==> config.mk <==
export PLATFORM = ihp-sg13g2
export DESIGN_NAME = timer_tick_ctrl_flat
export DESIGN_NICKNAME = d
export VERILOG_FILES = /design/src/rtl/timer_tick_ctrl_if.sv /design/src/rtl/timer_tick_ctrl.sv /design/src/flat_wrapper.sv
export SDC_FILE = /design/constraint.sdc
export NUM_CORES = 1
export LEC_CHECK = 0
export BUFFER_PORTS_ARGS = -buffer_cell sg13g2_buf_4
export CAP_MARGIN = 20
export CORE_AREA = 20 20 83 86
export CTS_CLUSTER_DIAMETER = 200
export DETAILED_ROUTE_END_ITERATION = 10
export DIE_AREA = 0 0 103 106
export PLACE_DENSITY = 0.74
export SLEW_MARGIN = 10
export SYNTH_ARGS = -nofsm -noshare
export SYNTH_HDL_FRONTEND = slang
export SYNTH_SLANG_ARGS = --single-unit
==> constraint.sdc <==
create_clock -name clk -period 0.9 [get_ports clk]
set_input_delay 0.09 -clock clk [delete_from_list [all_inputs] [get_ports clk]]
set_output_delay 0.09 -clock clk [all_outputs]
set_load 0.005 [all_outputs]
==> src/rtl/timer_tick_ctrl_if.sv <==
// Control/status bundle between timer_tick_ctrl and its surroundings.
// reload_cnt exists only when TIMER_AUTORELOAD_EN is defined.
interface timer_tick_ctrl_if;
  logic       start_p;
  logic       pause_p;
  logic       chain_zero;
  logic       digit_load;
  logic       tick_dn;
  logic       chain_en;
  logic       running;
  logic       timeout;
`ifdef TIMER_AUTORELOAD_EN
  logic [7:0] reload_cnt;
`endif

  modport master (
    output start_p, pause_p, chain_zero,
    input  digit_load, tick_dn, chain_en, running, timeout
`ifdef TIMER_AUTORELOAD_EN
    , input reload_cnt
`endif
  );

  modport slave (
    input  start_p, pause_p, chain_zero,
    output digit_load, tick_dn, chain_en, running, timeout
`ifdef TIMER_AUTORELOAD_EN
    , output reload_cnt
`endif
  );
endinterface

==> src/rtl/timer_tick_ctrl.sv <==
// Prescaler + start/pause/done sequencer in front of the digit-timer chain.
// Optional TIMER_AUTORELOAD_EN: DONE lasts one cycle, then reloads; adds reload_cnt.
module timer_tick_ctrl #(
  parameter int unsigned TICK_DIV = 1000,
  parameter int unsigned LOAD_CYC = 2
) (
  input logic              clk,
  input logic              rst,
  timer_tick_ctrl_if.slave bus
);
  localparam int unsigned   PW      = (TICK_DIV > 1) ? $clog2(TICK_DIV) : 1;
  localparam logic [PW-1:0] PRE_MAX = PW'(TICK_DIV - 1);
  localparam logic [3:0]    LC_MAX  = 4'(LOAD_CYC - 1);

  typedef enum logic [2:0] {IDLE, LOAD, RUN, PAUSE, DONE} state_t;

  state_t        state, nxt;
  logic [PW-1:0] pre, pre_nxt;
  logic [3:0]    lc, lc_nxt;
  logic          tick_nxt;
  logic          digit_load, tick_dn, chain_en, running, timeout;

  always_comb begin
    nxt      = state;
    pre_nxt  = pre;
    lc_nxt   = lc;
    tick_nxt = 1'b0;
    case (state)
      IDLE: if (bus.start_p) begin
        nxt    = LOAD;
        lc_nxt = '0;
      end
      LOAD: begin
        if (bus.start_p) lc_nxt = '0;
        else if (lc == LC_MAX) begin
          nxt     = RUN;
          pre_nxt = '0;
        end else lc_nxt = lc + 4'd1;
      end
      RUN: begin
        if (bus.start_p) begin
          nxt     = LOAD;
          lc_nxt  = '0;
          pre_nxt = '0;
        end else if (bus.chain_zero) begin
          // a tick due this cycle is dropped: the chain is already empty
          nxt     = DONE;
          pre_nxt = '0;
        end else if (bus.pause_p) nxt = PAUSE;
        else begin
          tick_nxt = (pre == PRE_MAX);
          pre_nxt  = (pre == PRE_MAX) ? '0 : pre + 1'b1;
        end
      end
      PAUSE: begin
        if (bus.start_p) begin
          nxt    = LOAD;
          lc_nxt = '0;
        end else if (bus.pause_p) nxt = RUN;
      end
      DONE: begin
`ifdef TIMER_AUTORELOAD_EN
        nxt    = LOAD;
        lc_nxt = '0;
`else
        if (bus.start_p) begin
          nxt    = LOAD;
          lc_nxt = '0;
        end
`endif
      end
      default: nxt = IDLE;
    endcase
  end

  // Outputs are decoded from the next state so they leave the flops directly.
  always_ff @(posedge clk or negedge rst) begin
    if (!rst) begin
      state      <= IDLE;
      pre        <= '0;
      lc         <= '0;
      digit_load <= 1'b0;
      tick_dn    <= 1'b0;
      chain_en   <= 1'b0;
      running    <= 1'b0;
      timeout    <= 1'b0;
    end else begin
      state      <= nxt;
      pre        <= pre_nxt;
      lc         <= lc_nxt;
      digit_load <= (nxt == LOAD);
      tick_dn    <= tick_nxt;
      chain_en   <= (nxt == RUN);
      running    <= (nxt == RUN);
      timeout    <= (nxt == DONE);
    end
  end

  assign bus.digit_load = digit_load;
  assign bus.tick_dn    = tick_dn;
  assign bus.chain_en   = chain_en;
  assign bus.running    = running;
  assign bus.timeout    = timeout;

`ifdef TIMER_AUTORELOAD_EN
  logic [7:0] reload_cnt;
  always_ff @(posedge clk or negedge rst) begin
    if (!rst) reload_cnt <= '0;
    else if (nxt == DONE && state != DONE) reload_cnt <= reload_cnt + 8'd1;
  end
  assign bus.reload_cnt = reload_cnt;
`endif
endmodule

==> src/flat_wrapper.sv <==
// flat-port wrapper written by rule: the top's interface ports become plain ports
module timer_tick_ctrl_flat 
#(
  parameter int unsigned TICK_DIV = 1000,
  parameter int unsigned LOAD_CYC = 2
)
  (clk, rst, bus_start_p, bus_pause_p, bus_chain_zero, bus_digit_load, bus_tick_dn, bus_chain_en, bus_running, bus_timeout);
  timer_tick_ctrl_if bus_i ();
  input logic clk;
  input logic rst;
  input wire logic [$bits(bus_i.start_p)-1:0] bus_start_p;
  input wire logic [$bits(bus_i.pause_p)-1:0] bus_pause_p;
  input wire logic [$bits(bus_i.chain_zero)-1:0] bus_chain_zero;
  output wire logic [$bits(bus_i.digit_load)-1:0] bus_digit_load;
  output wire logic [$bits(bus_i.tick_dn)-1:0] bus_tick_dn;
  output wire logic [$bits(bus_i.chain_en)-1:0] bus_chain_en;
  output wire logic [$bits(bus_i.running)-1:0] bus_running;
  output wire logic [$bits(bus_i.timeout)-1:0] bus_timeout;
  assign bus_i.start_p = bus_start_p;
  assign bus_i.pause_p = bus_pause_p;
  assign bus_i.chain_zero = bus_chain_zero;
  assign bus_digit_load = bus_i.digit_load;
  assign bus_tick_dn = bus_i.tick_dn;
  assign bus_chain_en = bus_i.chain_en;
  assign bus_running = bus_i.running;
  assign bus_timeout = bus_i.timeout;
  timer_tick_ctrl #(.TICK_DIV(TICK_DIV), .LOAD_CYC(LOAD_CYC)) u_core (.clk(clk), .rst(rst), .bus(bus_i));
endmodule
Word-level counts from Yosys, hierarchy flattened
Cells that the tools add are included.
Storage, ports and cells
  input port bits: 5
  output and inout bits: 5
  word-level logic and storage cells: 54
  bits in registers: 21
Operators by class
  eq/ne operators: 14
  mux-type cells: 24
  add/sub/neg operators: 2
  reduce and logical (&&, ||, !) cells: 7
Operator list (number)
  10-bit two-way mux: 6
  3-bit two-way mux: 8
  10-bit one-hot mux with 2 select lines: 1
  4-bit two-way mux: 3
  3-bit one-hot mux with 4 select lines: 1
  10-bit by 1-bit adder with 10-bit output (second input constant): 1
  10-bit equality test (second input constant): 1
  3-bit by 2-bit equality test with 1-bit output (second input constant): 3
  4-bit one-hot mux with 2 select lines: 1
  3-bit by 1-bit equality test with 1-bit output (second input constant): 2
  3-bit equality test (second input constant): 2
  4-bit by 1-bit adder with 4-bit output (second input constant): 1
  4-bit by 1-bit equality test with 1-bit output (second input constant): 1
  1-bit two-way mux: 4
  2-bit by 1-bit inequality test with 1-bit output (second input constant): 2
  4-bit inequality test (second input constant): 1
  4-bit AND reduction: 1
  2-bit nonzero test: 2
  4-bit OR reduction: 1
  3-bit zero test: 1
  3-bit inequality test (second input constant): 1
  3-bit AND reduction: 1
  2-bit inequality test (second input constant): 1
  2-bit OR reduction: 1

Longest topological paths before layout
  depth after elaboration: 6
  mapped depth: 6
  depth with buffers taken out: 5

Worst setup path before layout
No wires, ideal clock.
  path type: flip-flop to flip-flop
  start point: register u_core.pre[0]
  end point: register u_core.pre[5]
  path buffers: 0
  clock period less this slack: 0.951 ns
  path slack: -0.051 ns
  data required time: 0.778 ns
  stages on the path, launching flop included: 6
  data arrival time: 0.829 ns
  path through: dfrbpq_1 nand3_1 nor4_2 nor3_1 o21ai_1 o21ai_1
Between the ends
  word-level cells in the longest chain between the ends: 6
  elaborated cells between the ends (all ways): 7
Ends and longest elaborated chain
  from (decl): RTL line timer_tick_ctrl.sv:18  | logic [PW-1:0] pre, pre_nxt;
  from (signal assigned): RTL line timer_tick_ctrl.sv:89  | pre <= pre_nxt;
  10-bit by 1-bit adder with 10-bit output or 10-bit equality test (tied branches): RTL line timer_tick_ctrl.sv:52  | pre_nxt = (pre == PRE_MAX) ? '0 : pre + 1'b1;
  10-bit two-way mux *: RTL line timer_tick_ctrl.sv:52
  10-bit two-way mux *: RTL line timer_tick_ctrl.sv:49  | end else if (bus.pause_p) nxt = PAUSE;
  10-bit two-way mux *: RTL line timer_tick_ctrl.sv:45  | end else if (bus.chain_zero) begin
  10-bit two-way mux *: RTL line timer_tick_ctrl.sv:41  | if (bus.start_p) begin
  10-bit one-hot mux with 2 select lines *: RTL line timer_tick_ctrl.sv:28  | case (state)
Every way passes the cells marked *; elsewhere a longest branch is shown, timed or not. The select of a mux whose other input is x is not followed.
A chain may end at the register's enable or synchronous reset.

Worst setup path in the final report
  start point: register u_core.state[0]
  end point: register u_core.pre[4]
Between the ends
  word-level cells in the longest chain between the ends: 3
  elaborated cells between the ends (all ways): 8
Ends and longest elaborated chain
  from (decl): RTL line timer_tick_ctrl.sv:17  | state_t state, nxt;
  from (signal assigned): RTL line timer_tick_ctrl.sv:88  | state <= nxt;
  3-bit by 2-bit equality test with 1-bit output or 3-bit by 1-bit equality test with 1-bit output (tied branches): RTL line timer_tick_ctrl.sv:28
  4-bit inequality test (no line) (tied with other cells)
  4-bit AND reduction (no line)
Several ways; a longest one is shown, not always the timed one.

==> run summary <==
Status - finished, violations left
Failing checks - negative setup slack
Worst path cell trace - nand2b_1 -> nand3b_1 -> buf_1 -> nor2_2 -> nand3_1 -> o21ai_1
Min-delay src - bus_start_p
Top post-synthesis cells by area - dfrbpq_1 (50%), o21ai_1 (9.7%), nand2b_1 (5.5%)
Core area - 0.00377 mm2
Post-synth top area share - 49.9%
# rows - 16
R2r setup slk - -0.16 ns
Clock root cell - buf_2
Setup slack after layout - -0.155 ns
RSZ-0062 raised after global routing - true
Fin. Hold Viols - 0
Count of pins over their slew limit - 0
Post-Syn Nets - 128
WP data required - 0.96 ns
Die W - 103 um
Chip height - 106 um
Metal3 GRT Util - 6.32%
CTS Buf Count - 5
Fin cells - 180
Distinct cells, synth - 29
DP Worst Slack - -0.0869 ns
Area grow syn2layout - 28.3%
HP Class - in -> reg
Final Critical Period - 1.06 ns
Hold EP - u_core.state[2]
Via density - 5.86
Seq cells post-synth - 20
Crit Path Max Fanout - 7
Startpoint types - flip-flop
Sink Count - 20
FF-to-FF path depth - 6
Power per cell area - 1040 mW/mm2
Total Wirelength - 3760 um
Fmax - 0.948 GHz
Initial antenna violation count - 0
Clock latency on the worst-skew pair - 0.19 ns
Hold_buf cts - 0
Max-cap violations - 0
Drt pass-1 iters - 4
TritonCTS clock tree - built
Post-synthesis sequential area ratio - 49.9%
Initial Util - 52.1%
Hold Path Cell Cnt - 2
PnR Total Power - 2620 uW
WS Path Type - reg -> reg
Fin Hold WS - 0.0575 ns
Gr usage total - 5.16%
Ant diodes - 0
Die area - 0.0109 mm2
Reg clk slew, reported paths - 0.06 ns
Routed length per instance - 20.9 um
Avg Cell Area, Syn - 16.0 um2
GR Metal4 Demand/Resource - 0%
DPL Wire Length - 2810 um
First-pass GRT wire length - 6000 um
GRT Residual Overflow - 0
Crit path DAT - 1.12 ns
Max Buffers Root-to-Sink - 2
Post-route DRC - 0
Cells after DPL - 165
Commonest non-fill, non-tap cell in the layout - buf_1
Critical Path Max Stage Delay - 0.20 ns
Endpoints failing setup - 14
Tcrit/Tclk final - 117%
Cell taking the most area after synthesis - dfrbpq_1
Worst R2R End - u_core.pre[4]
# IOs - 10
Worst VDD drop - 7.06 mV
Nets@finish - 184
Clk_skew - 0.00788 ns
N_taps - 0
Largest net degree at the start of global routing - 9
Via count - 1055
Pins over their fanout limit - 0
Tightest Pin Transition - 0.207 ns
Metal2 Track Usage GR - 15.8%
Worst setup EP type - flip-flop
GPL Wtd Cong - 0.468
DRT iter0 DRCs - 100
Mapped cell area - 0.00196 mm2
Detail Route Antenna Nets - 0
Post-Syn Instances - 123
H-Tree Depth - 2
Worst relative slew slack - 91.7%
Static leakage - 0.0915 uW
Reg2reg start - u_core.state[0]
Crit path max-delay cell type - dfrbpq_2
YS warnings - 1
Vias in the first global route - 999
Grt peak-use layer - Metal2
Most frequent cells in the layout - buf_1 (36), o21ai_1 (21), dfrbpq_1 (17)
Port bufs - 9
Share of layout cells above drive strength 1 - 22.8%
==> flip-flops by register name (all words and copies together) (netlist names) <==
name	flops
u_core.pre	10
u_core.lc	4
u_core.state	3
u_core.bus.chain_en	1
u_core.bus.digit_load	1
u_core.bus.tick_dn	1
==> critical path, delay by kind of cell (launching register included) <==
family                 cells  cell delay [ns]
AOI/OAI and AO/OA          1             0.09
buffers and inverters      1             0.11
DFF                        1             0.20
and+or+nand+nor            4             0.52
==> repair_timing <==
item                                    CTS  global route
setup buffers                             4             3
pin swaps                                12             7
gates resized for setup                   5             3
endpoints found under the setup margin   12            18
==> how the worst max path moves through the flow <==
stage                         start  slack (ns)             to  depth (start not counted)
global placement    u_core.state[0]       -0.05  u_core.pre[6]                          6
finish              u_core.state[0]       -0.16  u_core.pre[4]                          6
detailed placement  u_core.state[0]       -0.09  u_core.pre[6]                          6
global route        u_core.state[0]       -0.21  u_core.pre[6]                          6
CTS                 u_core.state[0]       -0.08  u_core.pre[6]                          6
floorplan             u_core.pre[0]       -0.02  u_core.pre[5]                          5
==> logic make-up after synthesis <==
family | Yosys count | share of synthesized area (%)
flip-flops | 20 | 49.9
multiplexers | 2 | 1.94
AND/OR/NAND/NOR | 61 | 29.8
buffers and inverters | 8 | 2.95
AO/OA/AOI/OAI | 31 | 14.7
XOR/XNOR | 1 | 0.739
==> Yosys cell counts <==
cell      count
buf_2         1
nand3_1       6
nand2_1       8
nor2_1       10
xor2_1        1
and3_1        2
nor4_2        1
nor3_2        2
or2_1         1
and2_1        1
mux2_1        1
nor2_2        3
nand2b_2      1
a21o_1        1
or3_1         1
nand3b_1      2
mux2_2        1
nor4_1        2
dfrbpq_1     20
a21oi_1       7
buf_1         1
inv_1         5
nand2b_1     12
nor3_1        5
o21ai_1      21
nor2b_1       1
buf_4         1
a22oi_1       2
nand4_1       3
==> area by class of cell <==
class / instances / area [um2]
timing repair buffer: 52 / 472
fill: 192 / 1250
clock buffer: 8 / 67.1
sequential: 20 / 985
multi-input combinational: 95 / 969
inverter: 5 / 27.2
==> per-stage QoR <==
| stage | cell area, um2 | setup TNS (ns) | util, % |
|---|---|---|---|
| 2_1_floorplan | 1980 | -0.0497 | - |
| 3_3_place_gp | 2370 | -0.313 | 62.7 |
| 3_5_place_dp | 2370 | -0.645 | 62.7 |
| 4_1_cts | 2490 | -0.624 | 65.9 |
| 5_1_grt | 2520 | -2.27 | 66.8 |
| 6_report | 2520 | -1.47 | 66.8 |
==> metal layers <==
layer,share of wire [%],wire (um),up-vias
Metal1,-,-,559
Metal5,0,0,-
Metal4,6.6,249,0
Metal2,58,2200,454
Metal3,35,1310,42
==> power breakdown <==
part / switching (uW) / internal, uW
clock network: 185 / 148
logic: 393 / 381
registers: 65.3 / 1450
Note: power is estimated with default switching activity, not from simulation.
